`config.mk`:
```
export PLATFORM = ihp-sg13g2
export DESIGN_NAME = silife_grid_load_master
export DESIGN_NICKNAME = d
export VERILOG_FILES = /design/src/rtl/silife_grid_load_master.sv
export SDC_FILE = /design/constraint.sdc
export NUM_CORES = 1
export LEC_CHECK = 0
export ABC_AREA = 0
export BUFFER_PORTS_ARGS = -buffer_cell sg13g2_buf_4
export CORE_ASPECT_RATIO = 1.25
export CORE_MARGIN = 22
export CORE_UTILIZATION = 58
export CTS_CLUSTER_DIAMETER = 100
export CTS_CLUSTER_SIZE = 4
export DETAILED_ROUTE_END_ITERATION = 12
export PLACE_DENSITY = 0.79
export SLEW_MARGIN = 30
export SYNTH_ARGS = -nofsm -noshare
export SYNTH_HDL_FRONTEND = slang
export SYNTH_SLANG_ARGS = --single-unit
```
`constraint.sdc`:
```
create_clock -name clk -period 1.9 [get_ports clk]
set_input_delay 0.095 -clock clk [delete_from_list [all_inputs] [get_ports clk]]
set_output_delay 0.095 -clock clk [all_outputs]
set_load 0.05 [all_outputs]
```
`src/rtl/silife_grid_load_master.sv`:
```
// Grid load serial master: turns row-write, control-write and enumerate
// commands into CS/CLK/DATA frames for the per-segment grid loaders.
module silife_grid_load_master #(
    parameter int unsigned WIDTH   = 32,
    parameter int unsigned CLK_DIV = 4
) (
    input  logic             clk,
    input  logic             reset,
    input  logic             i_cmd_valid,
    output logic             o_cmd_ready,
    input  logic [1:0]       i_cmd_type,
    input  logic [14:0]      i_cmd_segment,
    input  logic [15:0]      i_cmd_row,
    input  logic [WIDTH-1:0] i_cmd_cells,
    input  logic [23:0]      i_cmd_ctrl_addr,
    input  logic [31:0]      i_cmd_ctrl_data,
    input  logic             i_cmd_last,
    output logic             o_load_cs,
    output logic             o_load_clk,
    output logic             o_load_data,
    output logic             o_busy
);

    // Shift register fits the longest frame piece: header plus the larger payload.
    localparam int unsigned PAY_W = (WIDTH > 64) ? WIDTH : 64;
    localparam int unsigned SR_W  = 32 + PAY_W;
    localparam int unsigned DIV_W = $clog2(2 * CLK_DIV);
    localparam logic [DIV_W-1:0] LOW_END = DIV_W'(CLK_DIV - 1);
    localparam logic [DIV_W-1:0] BIT_END = DIV_W'(2 * CLK_DIV - 1);

    typedef enum logic [2:0] {S_IDLE, S_SHIFT, S_WAIT, S_HOLD, S_GAP} state_t;

    state_t            state_q, state_d;
    logic [DIV_W-1:0]  div_q, div_d;
    logic [15:0]       bits_q, bits_d;
    logic [SR_W-1:0]   sr_q, sr_d;
    logic              fill_q, fill_d;
    logic [1:0]        type_q, type_d;
    logic              last_q, last_d;
    logic              pend_valid_q, pend_valid_d;
    logic              cs_d, sclk_d, data_d, ready_d, busy_d;
    logic              start, pend_load;

    logic [1:0]        pend_type_q;
    logic [14:0]       pend_seg_q;
    logic [15:0]       pend_row_q;
    logic [WIDTH-1:0]  pend_cells_q;
    logic [23:0]       pend_addr_q;
    logic [31:0]       pend_data_q;
    logic              pend_last_q;

    logic              use_pend, with_hdr, accept;
    logic [1:0]        src_type;
    logic [14:0]       src_seg;
    logic [15:0]       src_row;
    logic [WIDTH-1:0]  src_cells;
    logic [23:0]       src_addr;
    logic [31:0]       src_data;
    logic              src_last;
    logic [SR_W-1:0]   ld_sr;
    logic [15:0]       ld_bits;
    logic              ld_fill;

    assign accept = i_cmd_valid && o_cmd_ready;

    // Build the left-aligned bit stream for the command about to be launched.
    always_comb begin
        use_pend  = (state_q == S_GAP);
        with_hdr  = (state_q != S_WAIT);
        src_type  = use_pend ? pend_type_q  : i_cmd_type;
        src_seg   = use_pend ? pend_seg_q   : i_cmd_segment;
        src_row   = use_pend ? pend_row_q   : i_cmd_row;
        src_cells = use_pend ? pend_cells_q : i_cmd_cells;
        src_addr  = use_pend ? pend_addr_q  : i_cmd_ctrl_addr;
        src_data  = use_pend ? pend_data_q  : i_cmd_ctrl_data;
        src_last  = use_pend ? pend_last_q  : i_cmd_last;
        ld_sr     = '0;
        ld_bits   = '0;
        ld_fill   = 1'b0;
        case (src_type)
            2'd0: begin
                if (with_hdr) begin
                    ld_sr   = SR_W'({1'b0, src_seg, src_row, src_cells}) << (SR_W - 32 - WIDTH);
                    ld_bits = 16'(32 + WIDTH - 1);
                end else begin
                    ld_sr   = SR_W'(src_cells) << (SR_W - WIDTH);
                    ld_bits = 16'(WIDTH - 1);
                end
            end
            2'd1: begin
                if (with_hdr) begin
                    ld_sr   = SR_W'({1'b0, src_seg, 16'hFFFF, 8'h00, src_addr, src_data}) << (SR_W - 96);
                    ld_bits = 16'd95;
                end else begin
                    ld_sr   = SR_W'({8'h00, src_addr, src_data}) << (SR_W - 64);
                    ld_bits = 16'd63;
                end
            end
            default: begin
                // Enumerate: leading 1 then N more ones; bit counter holds N.
                ld_sr   = '1;
                ld_bits = 16'(src_seg);
                ld_fill = 1'b1;
            end
        endcase
    end

    // Next-state and next-output logic of the frame sequencer.
    always_comb begin
        state_d      = state_q;
        div_d        = div_q;
        bits_d       = bits_q;
        sr_d         = sr_q;
        fill_d       = fill_q;
        type_d       = type_q;
        last_d       = last_q;
        pend_valid_d = pend_valid_q;
        cs_d         = o_load_cs;
        sclk_d       = o_load_clk;
        data_d       = o_load_data;
        start        = 1'b0;
        pend_load    = 1'b0;
        case (state_q)
            S_IDLE: begin
                if (accept && i_cmd_type != 2'd3) start = 1'b1;
            end
            S_SHIFT: begin
                div_d = div_q + DIV_W'(1);
                if (div_q == LOW_END) sclk_d = 1'b1;
                if (div_q == BIT_END) begin
                    sclk_d = 1'b0;
                    div_d  = '0;
                    if (bits_q != 16'd0) begin
                        bits_d = bits_q - 16'd1;
                        sr_d   = {sr_q[SR_W-2:0], fill_q};
                        data_d = sr_q[SR_W-2];
                    end else if (last_q) begin
                        state_d = S_HOLD;
                    end else begin
                        state_d = S_WAIT;
                    end
                end
            end
            S_WAIT: begin
                if (accept && i_cmd_type != 2'd3) begin
                    if (i_cmd_type == type_q && i_cmd_type != 2'd2) begin
                        start = 1'b1;
                    end else begin
                        pend_load    = 1'b1;
                        pend_valid_d = 1'b1;
                        state_d      = S_HOLD;
                        div_d        = '0;
                    end
                end
            end
            S_HOLD: begin
                div_d = div_q + DIV_W'(1);
                if (div_q == LOW_END) begin
                    cs_d    = 1'b1;
                    state_d = S_GAP;
                    div_d   = '0;
                end
            end
            S_GAP: begin
                div_d = div_q + DIV_W'(1);
                if (div_q == BIT_END) begin
                    div_d = '0;
                    if (pend_valid_q) begin
                        start        = 1'b1;
                        pend_valid_d = 1'b0;
                    end else begin
                        state_d = S_IDLE;
                    end
                end
            end
            default: state_d = S_IDLE;
        endcase
        if (start) begin
            state_d = S_SHIFT;
            div_d   = '0;
            cs_d    = 1'b0;
            sclk_d  = 1'b0;
            sr_d    = ld_sr;
            bits_d  = ld_bits;
            fill_d  = ld_fill;
            data_d  = ld_sr[SR_W-1];
            type_d  = src_type;
            last_d  = src_last || (src_type == 2'd2);
        end
        ready_d = (state_d == S_IDLE) || (state_d == S_WAIT);
        busy_d  = (state_d != S_IDLE);
    end

    // Sequencer state and registered pin outputs.
    always_ff @(posedge clk) begin
        if (reset) begin
            state_q      <= S_IDLE;
            div_q        <= '0;
            bits_q       <= '0;
            sr_q         <= '0;
            fill_q       <= 1'b0;
            type_q       <= 2'd0;
            last_q       <= 1'b0;
            pend_valid_q <= 1'b0;
            o_load_cs    <= 1'b1;
            o_load_clk   <= 1'b0;
            o_load_data  <= 1'b0;
            o_cmd_ready  <= 1'b1;
            o_busy       <= 1'b0;
        end else begin
            state_q      <= state_d;
            div_q        <= div_d;
            bits_q       <= bits_d;
            sr_q         <= sr_d;
            fill_q       <= fill_d;
            type_q       <= type_d;
            last_q       <= last_d;
            pend_valid_q <= pend_valid_d;
            o_load_cs    <= cs_d;
            o_load_clk   <= sclk_d;
            o_load_data  <= data_d;
            o_cmd_ready  <= ready_d;
            o_busy       <= busy_d;
        end
    end

    // Command that forced a frame close, replayed as a new frame after the gap.
    always_ff @(posedge clk) begin
        if (pend_load) begin
            pend_type_q  <= i_cmd_type;
            pend_seg_q   <= i_cmd_segment;
            pend_row_q   <= i_cmd_row;
            pend_cells_q <= i_cmd_cells;
            pend_addr_q  <= i_cmd_ctrl_addr;
            pend_data_q  <= i_cmd_ctrl_data;
            pend_last_q  <= i_cmd_last;
        end
    end

endmodule

```
==> results of run 1 <==
==> through the flow <==
stage          utilization  cell area, sq um
2_1_floorplan            -             28140
3_3_place_gp        0.6714             29980
3_5_place_dp        0.6716             29990
4_1_cts             0.7980             35640
5_1_grt             0.7994             35700
6_report            0.7994             35700
==> power by group through the flow <==
stage / registers (mW) / logic [mW] / clock network (mW)
6_report: 7.65 / 1.35 / 8.33
2_1_floorplan: 7.64 / 0.750 / 0
3_5_place_dp: 7.68 / 1.13 / 0
4_1_cts: 7.64 / 1.31 / 8.32
5_1_grt: 7.66 / 1.46 / 8.59
3_3_place_gp: 7.67 / 1.10 / 0
==> layout make-up <==
cell class	count	area (sq um)
Timing Repair Buffer	474	5755
Inverter	14	78.02
Fill cell	1582	8958
Multi-Input combinational cell	1060	12270
Sequential cell	248	12150
Clock buffer	81	3652
Tie cell	248	1800
==> synth_stat cells (7+ instances only) <==
master | count | area share
nand3b_1 | 9 | 0.0043
a221oi_1 | 65 | 0.036
and2_1 | 16 | 0.0055
nand2b_1 | 47 | 0.016
nor3_1 | 28 | 0.0096
or2_1 | 10 | 0.0034
buf_1 | 34 | 0.0094
nand3_1 | 59 | 0.020
and3_1 | 11 | 0.0053
dfrbpq_1 | 248 | 0.46
o21ai_1 | 73 | 0.025
mux2_1 | 213 | 0.15
a21oi_1 | 103 | 0.035
buf_2 | 49 | 0.017
nand4_1 | 27 | 0.011
nand2_1 | 203 | 0.056
or3_1 | 12 | 0.0058
nor2_1 | 58 | 0.016
inv_1 | 14 | 0.0029
buf_8 | 27 | 0.024
nor3_2 | 7 | 0.0043
buf_4 | 27 | 0.015
a22oi_1 | 25 | 0.010
nor2b_1 | 12 | 0.0041
nor4_1 | 10 | 0.0041
nor4_2 | 7 | 0.0058
mux2_2 | 15 | 0.011
a21o_1 | 26 | 0.013
==> path summary, 6_finish.rpt <==
path	startpoint	end	slack (ns)	depth (start not counted)
max	state_q[2]$_SDFF_PP0_	sr_q[84]$_SDFFE_PP0P_	0.09	10
min	i_cmd_valid	pend_cells_q[6]$_DFFE_PP_	0.07	4
max reg2reg	state_q[2]$_SDFF_PP0_	sr_q[84]$_SDFFE_PP0P_	0.09	10
min reg2reg	bits_q[15]$_SDFFE_PP0P_	bits_q[15]$_SDFFE_PP0P_	0.27	2
==> layer usage <==
layer,GRT usage,wire [um],part of all wire,up-vias
Metal1,-,-,-,6541
Metal2,0.3530,35040,0.54,6461
Metal3,0.1692,24290,0.37,742
Metal4,0.01418,5742,0.088,6
Metal5,0,24,0.00037,-
==> worst min-delay path, stage by stage <==
cell	delay [ns]
buf_4	0.06
nand4_1	0.05
or2_1	0.14
o21ai_1	0.07
==> state kept, by name (all words and copies together) (netlist names), 2 cells and up <==
name	flops
sr_q	95
pend_cells_q	32
pend_data_q	32
pend_addr_q	24
bits_q	16
pend_row_q	16
pend_seg_q	15
div_q	3
state_q	3
pend_type_q	2
==> kinds of logic after synthesis <==
family                 count (synthesis)
AO/OA/AOI/OAI                        295
XOR/XNOR                               6
buffers and inverters                154
flip-flops                           248
multiplexers                         232
other                                  1
AND/OR/NAND/NOR                      527
==> repair_timing <==
| item | CTS | global route |
|---|---|---|
| hold endpoints to repair | 130 | 0 |
| hold buffers | 122 | 0 |
| setup buffers | 0 | 5 |
| endpoints found under the setup margin | 2 | 44 |
| pin swaps | 0 | 1 |
| gates resized for setup | 1 | 4 |
==> flow_metrics.env, run 1 <==
export IMPL_status="finished with violations"
export IMPL_violations="max-fanout violations"
export IMPL_area_growth_pct=35.49
export IMPL_root_buffer="buf_8"
export IMPL_antenna_found_initial=0
export IMPL_place_inst=1917
export IMPL_worstPathRequired_ns=2.15
export IMPL_grt_max_degree=17
export IMPL_cp_max_fo=8
export IMPL_clockBufferDepth=3
export IMPL_path_class="flip-flop to flip-flop"
export IMPL_seq_area_frac_synth=0.4611
export IMPL_power_frac_comb=0.078
export IMPL_finalCritPeriodShare=0.9551
export IMPL_post_route_min_period_ns=1.815
export IMPL_clock_latency_ns=0.39
export IMPL_fin_cells=2125
export IMPL_drc=0
export IMPL_synth_mux_area_frac=0.1638
export IMPL_num_nets_final=2250
export IMPL_worst_ep_arrival_time_ns=2.07
export IMPL_p_per_area_nw_per_um2=485.4
export IMPL_netSwitchingPower_mw=3.028
export IMPL_syn_avg_cell_area_sq_um=18.01
export IMPL_slowest_stage="dfrbpq_1"
export IMPL_dr_pass1_iters=5
export IMPL_fp_dieW_um=234.6
export IMPL_first_global_vias=13450
export IMPL_start_util=0.5900
export IMPL_final_cell_mix="dfrbpq_1 (248), tiehi (248), mux2_1 (213), nand2_1 (202), buf_1 (177)"
export IMPL_swShare=0.1747
export IMPL_io_buffers=129
export IMPL_setup_viol=0
export IMPL_cp_buffers_inverters=5
export IMPL_cts_tree="built"
export IMPL_grt_setup_unrepaired="yes"
export IMPL_antenna_left=0
export IMPL_cp_cell_sequence="buf_1 > inv_2 > nor2_2 > buf_1 > buf_1 > buf_1 > nand2_1 > nand3_1 > nand4_1 > a21oi_1"
export IMPL_core_sq_um=44660
export IMPL_critPathMaxStageDelay_ns=0.25
export IMPL_end_kind="flip-flop"
export IMPL_htreeDepth=4
export IMPL_p_total_mw=17.33
export IMPL_startpoint_type="flip-flop"
export IMPL_route_vias_total=13750
export IMPL_setup_tns_ns=0
export IMPL_clkPwrFrac=0.481
export IMPL_synth_cell_types=40
export IMPL_synthXorXnorAreaFrac=0.003305
export IMPL_cts_sinks=248
export IMPL_fmax_mhz=551.0
export IMPL_synth_seq_cells=248
export IMPL_layout_drive_gt1_share=0.1412
export IMPL_die_h_um=282.3
export IMPL_grt_pass1_wl_um=98850
export IMPL_finalHoldViolCount=0
export IMPL_power_frac_seq=0.441
export IMPL_path_delay_family="buffers and inverters"
export IMPL_grt_use_total=0.1288
export IMPL_p_int_mw=14.30
export IMPL_whs_ns=0.07406
export IMPL_dp_hpwl_um=45720
export IMPL_drv_fanout=1
export IMPL_viasPerCell=6.471
export IMPL_synth_comb_area_leader="simple AND/OR/NAND/NOR gates"
export IMPL_dieArea_sq_um=66240
export IMPL_finClkSkew_ns=0.006153
export IMPL_synth_ff_type="dfrbpq_1"
export IMPL_routedWlPerCell_um=30.63
export IMPL_clk_pin_slew_ns=0.02
export IMPL_rows=62
export IMPL_syn_cell_area_sq_um=26350
export IMPL_first_iter_violations=1098
export IMPL_worst_slew_pin_slew_ns=0.3240
export IMPL_hp_class="primary input to flip-flop"
export IMPL_ys_warn_count=1
export IMPL_crit_top_cell="buf_1"
export IMPL_num_io_pins=130
export IMPL_slew_violations=0
export IMPL_wl_um=65100
export IMPL_synthSimpleGateAreaFrac=0.1773
export IMPL_power_leakage_nw=903.5
export IMPL_relSlewSlack=0.8708
export IMPL_synth_compound_area_frac=0.1209
export IMPL_taps=0
export IMPL_place_congestion=0.5195
export IMPL_n_antenna_cell=0
export IMPL_dpl_worst_slack_ns=0.04468
export IMPL_numCtsBuffers=79
export IMPL_peakVddDrop_v=0.01088
export IMPL_syn_inst=1463
export IMPL_finalWorstSetupSlack_ns=0.08524
export IMPL_grt_overflow=0
export IMPL_drv_cap=0
Note: power is estimated with default switching activity, not from simulation.
==> run 2, diff against run 1 <==
--- a/config.mk
+++ b/config.mk
@@ -6,15 +6,16 @@
 export NUM_CORES = 1
 export LEC_CHECK = 0
 export ABC_AREA = 0
-export BUFFER_PORTS_ARGS = -buffer_cell sg13g2_buf_4
 export CORE_ASPECT_RATIO = 1.25
 export CORE_MARGIN = 22
 export CORE_UTILIZATION = 58
+export CTS_BUF_LIST = sg13g2_buf_8
 export CTS_CLUSTER_DIAMETER = 100
 export CTS_CLUSTER_SIZE = 4
 export DETAILED_ROUTE_END_ITERATION = 12
-export PLACE_DENSITY = 0.79
-export SLEW_MARGIN = 30
+export DONT_BUFFER_PORTS = 1
+export PLACE_DENSITY = 0.75
+export SLEW_MARGIN = 10
 export SYNTH_ARGS = -nofsm -noshare
 export SYNTH_HDL_FRONTEND = slang
 export SYNTH_SLANG_ARGS = --single-unit
==> run 2 against run 1 <==
Against the previous run:
- the flow still finishes with violations (max-fanout violations)
- sequential power about the same
- sequential share of layout area increased by 3.6 points
- routed wire length decreased by 4.0%
- global-route usage decreased by 0.86 points
- final cell count decreased by 6.1%
- count of clock-buffer cells in the layout unchanged
- hold slack got worse by 0.059 ns
- critical endpoint is now bits_q[11]$_SDFFE_PP0P_
- largest power group is now registers
- highest routed layer unchanged
==> flow_metrics.env, run 2 (synthesized netlist as in run 1, its figures left out) <==
export IMPL_routedWlPerCell_um=31.29
export IMPL_area_growth_pct=22.44
export IMPL_grt_pass1_wl_um=92090
export IMPL_dr_wl_metal3_um=24650
export IMPL_place_inst=1751
export IMPL_path_delay_family="buffers and inverters"
export IMPL_reg_largest_list="sr_q x95, pend_cells_q x32, pend_data_q x32"
export IMPL_dpl_worst_slack_ns=0.1868
export IMPL_worst_slew_pin_slew_ns=0.7076
export IMPL_io_buffers=0
export IMPL_wl_metal4_um=4643
export IMPL_slew_violations=0
export IMPL_grt_overflow=0
export IMPL_critPathMaxStageDelay_ns=0.38
export IMPL_worstPathRequired_ns=2.10
export IMPL_layout_drive_gt1_share=0.09269
export IMPL_antenna_left=0
export IMPL_drv_fanout=3
export IMPL_fmax_mhz=541.5
export IMPL_clkPwrFrac=0.353
export IMPL_path_class="flip-flop to flip-flop"
export IMPL_dp_hpwl_um=43610
export IMPL_relSlewSlack=0.7178
export IMPL_setup_viol=0
export IMPL_first_global_vias=12730
export IMPL_whs_ns=0.01477
export IMPL_first_iter_violations=936
export IMPL_antenna_found_initial=0
export IMPL_power_leakage_nw=1009
export IMPL_viasPerCell=6.489
export IMPL_setup_tns_ns=0
export IMPL_end_kind="flip-flop"
export IMPL_die_h_um=282.3
export IMPL_cp_cell_sequence="nor2_1 > nand2_2 > buf_1 > buf_1 > mux2_1 > a21oi_1 > or2_1 > dlygate4sd3_1 > a21oi_1"
export IMPL_startpoint_type="flip-flop"
export IMPL_clock_latency_ns=0.33
export IMPL_p_per_area_nw_per_um2=422.1
export IMPL_final_common_cell="tiehi"
export IMPL_finalWorstSetupSlack_ns=0.05341
export IMPL_post_route_min_period_ns=1.847
export IMPL_root_buffer="buf_8"
export IMPL_num_nets_final=2121
export IMPL_power_frac_seq=0.561
export IMPL_htreeDepth=4
export IMPL_route_vias_total=12950
export IMPL_fin_cells=1996
export IMPL_largest_reg_flops=95
export IMPL_cp_buffers_inverters=3
export IMPL_place_congestion=0.5178
export IMPL_core_sq_um=44660
export IMPL_rows=62
export IMPL_grt_setup_unrepaired="yes"
export IMPL_p_total_mw=13.62
export IMPL_clk_pin_slew_ns=0.03
export IMPL_drc=0
export IMPL_dr_pass1_iters=5
export IMPL_grt_max_degree=123
export IMPL_num_io_pins=130
export IMPL_worst_ep_arrival_time_ns=2.04
export IMPL_drv_cap=0
export IMPL_p_int_mw=11.20
export IMPL_wl_um=62460
export IMPL_fp_dieW_um=234.6
export IMPL_cts_tree="built"
export IMPL_cts_sinks=248
export IMPL_n_antenna_cell=0
export IMPL_finClkSkew_ns=0.01160
export IMPL_taps=0
export IMPL_finalHoldViolCount=0
export IMPL_largest_register="sr_q"
export IMPL_final_cell_mix="tiehi (248), dfrbpq_1 (245), mux2_1 (212), nand2_1 (201), buf_1 (155)"
export IMPL_slowest_stage="dlygate4sd3_1"
export IMPL_start_util=0.5900
export IMPL_dieArea_sq_um=66240
export IMPL_hp_class="primary input to flip-flop"
export IMPL_status="finished with violations"
export IMPL_grt_use_total=0.1202
export IMPL_power_frac_comb=0.086
export IMPL_regArea_sq_um=12150
export IMPL_peakVddDrop_v=0.007680
export IMPL_swShare=0.1775
export IMPL_netSwitchingPower_mw=2.418
export IMPL_finalCritPeriodShare=0.9719
export IMPL_fillers=1924
export IMPL_violations="max-fanout violations"
export IMPL_wl_metal2_um=33070
export IMPL_multi_input_area_sq_um=12290
export IMPL_clockBufferDepth=3
export IMPL_numCtsBuffers=79
export IMPL_cp_max_fo=8
[run 2: through the flow]
stage,instance area [sq um],utilization
after floorplan,28140,-
after global routing,32260,0.7224
final,32260,0.7224
after detailed placement,27770,0.6217
after CTS,31900,0.7142
after global placement,27770,0.6217
[run 2: metal layers]
| layer | up-vias | GRT usage | part of all wire |
|---|---|---|---|
| Metal5 | - | 0 | 0.0015 |
| Metal4 | 19 | 0.01202 | 0.074 |
| Metal3 | 579 | 0.1673 | 0.39 |
| Metal2 | 6073 | 0.3185 | 0.53 |
| Metal1 | 6281 | - | - |
[run 2: tightest hold or removal path, stage by stage]
cell,delay (ns)
a21oi_1,0.06
a21o_1,0.07
a221oi_1,0.06
[run 2: cell type report]
cell class,instances,share of cell area
clock buffer,81,0.05922
inverter,14,0.002474
multi-input combinational,1060,0.3809
sequential,248,0.3767
tie,248,0.05579
timing repair buffer,345,0.1248
[run 2: final timing paths]
kind | from | end | slack, ns | cells past startpoint
worst max register to register | state_q[1]$_SDFF_PP0_ | bits_q[11]$_SDFFE_PP0P_ | 0.05 | 9
worst min register to register | bits_q[15]$_SDFFE_PP0P_ | bits_q[15]$_SDFFE_PP0P_ | 0.28 | 2
worst min-delay path | i_cmd_ctrl_data[19] | sr_q[51]$_SDFFE_PP0P_ | 0.01 | 3
worst max-delay path | state_q[1]$_SDFF_PP0_ | bits_q[11]$_SDFFE_PP0P_ | 0.05 | 9
[run 2: what timing repair did]
item / 4_1_cts / 5_1_grt
gates resized for setup: 0 / 28
hold buffers: 136 / 4
hold endpoints to repair: 227 / 77
setup endpoints to repair: 0 / 11
setup buffers: 0 / 24
[run 2: power by group through the flow]
stage	Sequential (mW)	Combinational, mW	Clock (mW)
finish	7.65	1.17	4.80
floorplan	7.64	0.750	0
global route	7.67	1.28	5.02
CTS	7.64	1.07	4.78
detailed placement	7.69	0.876	0
global placement	7.68	0.856	0
==> run 3, diff against run 2 <==
--- a/config.mk
+++ b/config.mk
@@ -14,6 +14,7 @@
 export CTS_CLUSTER_SIZE = 4
 export DETAILED_ROUTE_END_ITERATION = 12
 export DONT_BUFFER_PORTS = 1
+export GPL_TIMING_DRIVEN = 0
 export PLACE_DENSITY = 0.75
 export SLEW_MARGIN = 10
 export SYNTH_ARGS = -nofsm -noshare
==> run 3 against run 2 <==
Against the previous run:
- the flow still finishes with violations (max-fanout violations)
- critical path depth is 5 higher
- final cell count grew 3.0%
- routed wire length is 24% higher
- power grew 1.3%
- first-iteration DRC count up 47%
- utilization up 3.6 points
- hold slack better by 0.0089 ns
- flip-flop and latch count is the same
- global-route usage is 3.1 points higher
- maximum frequency shrank 0.86%
- largest power group unchanged
==> flow_metrics.env, run 3 (synthesized netlist as in run 1, its figures left out) <==
export IMPL_status="finished with violations"
export IMPL_violations="max-fanout violations"
export IMPL_path_class="flip-flop to flip-flop"
export IMPL_place_congestion=0.5234
export IMPL_setup_viol=0
export IMPL_drc=0
export IMPL_num_nets_final=2180
export IMPL_antenna_left=0
export IMPL_largest_reg_flops=95
export IMPL_cp_cell_sequence="buf_8 > buf_8 > nor2_2 > buf_4 > buf_8 > nand2_2 > buf_8 > buf_8 > buf_16 > buf_8 > buf_8 > o21ai_1 > a21o_1 > a221oi_1"
export IMPL_relSlewSlack=0.8393
export IMPL_worst_slew_pin_slew_ns=0.4028
export IMPL_startpoint_type="flip-flop"
export IMPL_numCtsBuffers=79
export IMPL_wl_um=77450
export IMPL_final_area_sq_um=33880
export IMPL_drv_cap=0
export IMPL_largest_register="sr_q"
export IMPL_drv_fanout=1
export IMPL_fmax_mhz=536.9
export IMPL_finalHoldViolCount=0
export IMPL_num_io_pins=130
export IMPL_end_kind="flip-flop"
export IMPL_fp_dieW_um=234.6
export IMPL_reg_largest_list="sr_q x95, pend_cells_q x32, pend_data_q x32"
export IMPL_grt_max_degree=17
export IMPL_cts_sinks=248
export IMPL_grt_use_total=0.1509
export IMPL_place_inst=1831
export IMPL_peakVddDrop_v=0.01284
export IMPL_power_leakage_nw=948.2
export IMPL_core_sq_um=44660
export IMPL_n_antenna_cell=0
export IMPL_clockBufferDepth=3
export IMPL_hp_class="primary input to flip-flop"
export IMPL_route_vias_total=14120
export IMPL_crit_top_cell="buf_8"
export IMPL_grt_use_metal2=0.3805
export IMPL_slowest_stage="o21ai_1"
export IMPL_post_route_min_period_ns=1.863
export IMPL_fin_cells=2055
export IMPL_use_metal4=0.02398
export IMPL_cts_tree="built"
export IMPL_grt_overflow=0
export IMPL_worstPathRequired_ns=2.09
export IMPL_layout_drive_gt1_share=0.1562
export IMPL_antenna_found_initial=0
export IMPL_placed_area_sq_um=29020
export IMPL_final_cell_mix="tiehi (248), dfrbpq_1 (246), mux2_1 (213), nand2_1 (201), buf_8 (132)"
export IMPL_area_growth_pct=28.58
export IMPL_finClkSkew_ns=0.01149
export IMPL_routedWlPerCell_um=37.69
export IMPL_use_metal3=0.2187
export IMPL_top_usage_layer="Metal2"
export IMPL_die_h_um=282.3
export IMPL_root_buffer="buf_8"
export IMPL_viasPerCell=6.872
export IMPL_cp_max_fo=8
export IMPL_grt_pass1_wl_um=110000
export IMPL_htreeDepth=4
export IMPL_clock_latency_ns=0.33
export IMPL_final_common_cell="tiehi"
export IMPL_start_util=0.5900
export IMPL_critPathMaxStageDelay_ns=0.33
export IMPL_dr_pass1_iters=5
export IMPL_finalCritPeriodShare=0.9803
export IMPL_slew_violations=0
export IMPL_first_iter_violations=1373
export IMPL_dp_hpwl_um=58290
export IMPL_dieArea_sq_um=66240
export IMPL_rows=62
export IMPL_taps=0
export IMPL_first_global_vias=13450
export IMPL_worst_ep_arrival_time_ns=2.05
export IMPL_io_buffers=0
export IMPL_clk_pin_slew_ns=0.03
export IMPL_p_per_area_nw_per_um2=407.3
run 3: cell types whose count changed in the layout (fill, tap and decap cells not counted), sizes merged:
| cell | previous run | this run |
|---|---|---|
| dlygate4sd3 | 139 | 125 |
| buf | 287 | 360 |
run 3: worst max-delay path, delay by kind of cell (launching register included):
family | cells | cell delay (ns)
AND/OR/NAND/NOR | 2 | 0.13
flip-flops | 1 | 0.19
buffers and inverters | 9 | 0.78
AO/OA/AOI/OAI | 3 | 0.60
run 3: final cells by class:
class,instances,area (sq um)
timing repair buffer,265,3674
tie,248,1800
sequential,248,12150
clock buffer,81,1911
multi-input combinational,1060,12290
fill,1829,10780
buffer,139,1974
inverter,14,76.20
run 3: power by group:
part | internal, mW | total (mW) | switching (mW)
Clock | 3.11 | 4.84 | 1.72
Sequential | 7.50 | 7.64 | 0.146
Combinational | 0.640 | 1.32 | 0.684
run 3: timing repair:
action	CTS	global route
cloned	0	0
setup buffers	12	6
hold endpoints to repair	123	6
endpoints found under the setup margin	241	182
hold buffers	120	5
gates resized for setup	95	72
pin swaps	17	24
run 3: per-layer routing:
layer   vias to the layer above  wire, um  part of all wire
Metal4                       41      8875              0.11
Metal3                      961     31480              0.41
Metal5                        -       213            0.0028
Metal1                     6397         -                 -
Metal2                     6722     36880              0.48
run 3: path summary, 6_finish.rpt:
path         slack, ns                       to  cells after the start                    start
max               0.04    sr_q[50]$_SDFFE_PP0P_                     14    state_q[0]$_SDFF_PP0_
min               0.02    sr_q[18]$_SDFFE_PP0P_                      3      i_cmd_ctrl_data[18]
max reg2reg       0.04    sr_q[50]$_SDFFE_PP0P_                     14    state_q[0]$_SDFF_PP0_
min reg2reg       0.27  bits_q[15]$_SDFFE_PP0P_                      2  bits_q[15]$_SDFFE_PP0P_
run 3: per-stage QoR:
step | TNS, ns | worst slack, ns | hold WS [ns] | power [mW] | util
3_5_place_dp | -130.14 | -1.079 | 0.2144 | 8.735 | 0.6498
2_1_floorplan | 0 | 0.5551 | 0.1906 | 8.390 | -
5_1_grt | -0.09213 | -0.02111 | 0.005015 | 14.11 | 0.7587
6_report | 0 | 0.03736 | 0.02366 | 13.80 | 0.7587
4_1_cts | 0 | 0.002589 | 0.001317 | 13.68 | 0.7481
3_3_place_gp | 0 | 0.1129 | 0.1947 | 8.652 | 0.6302
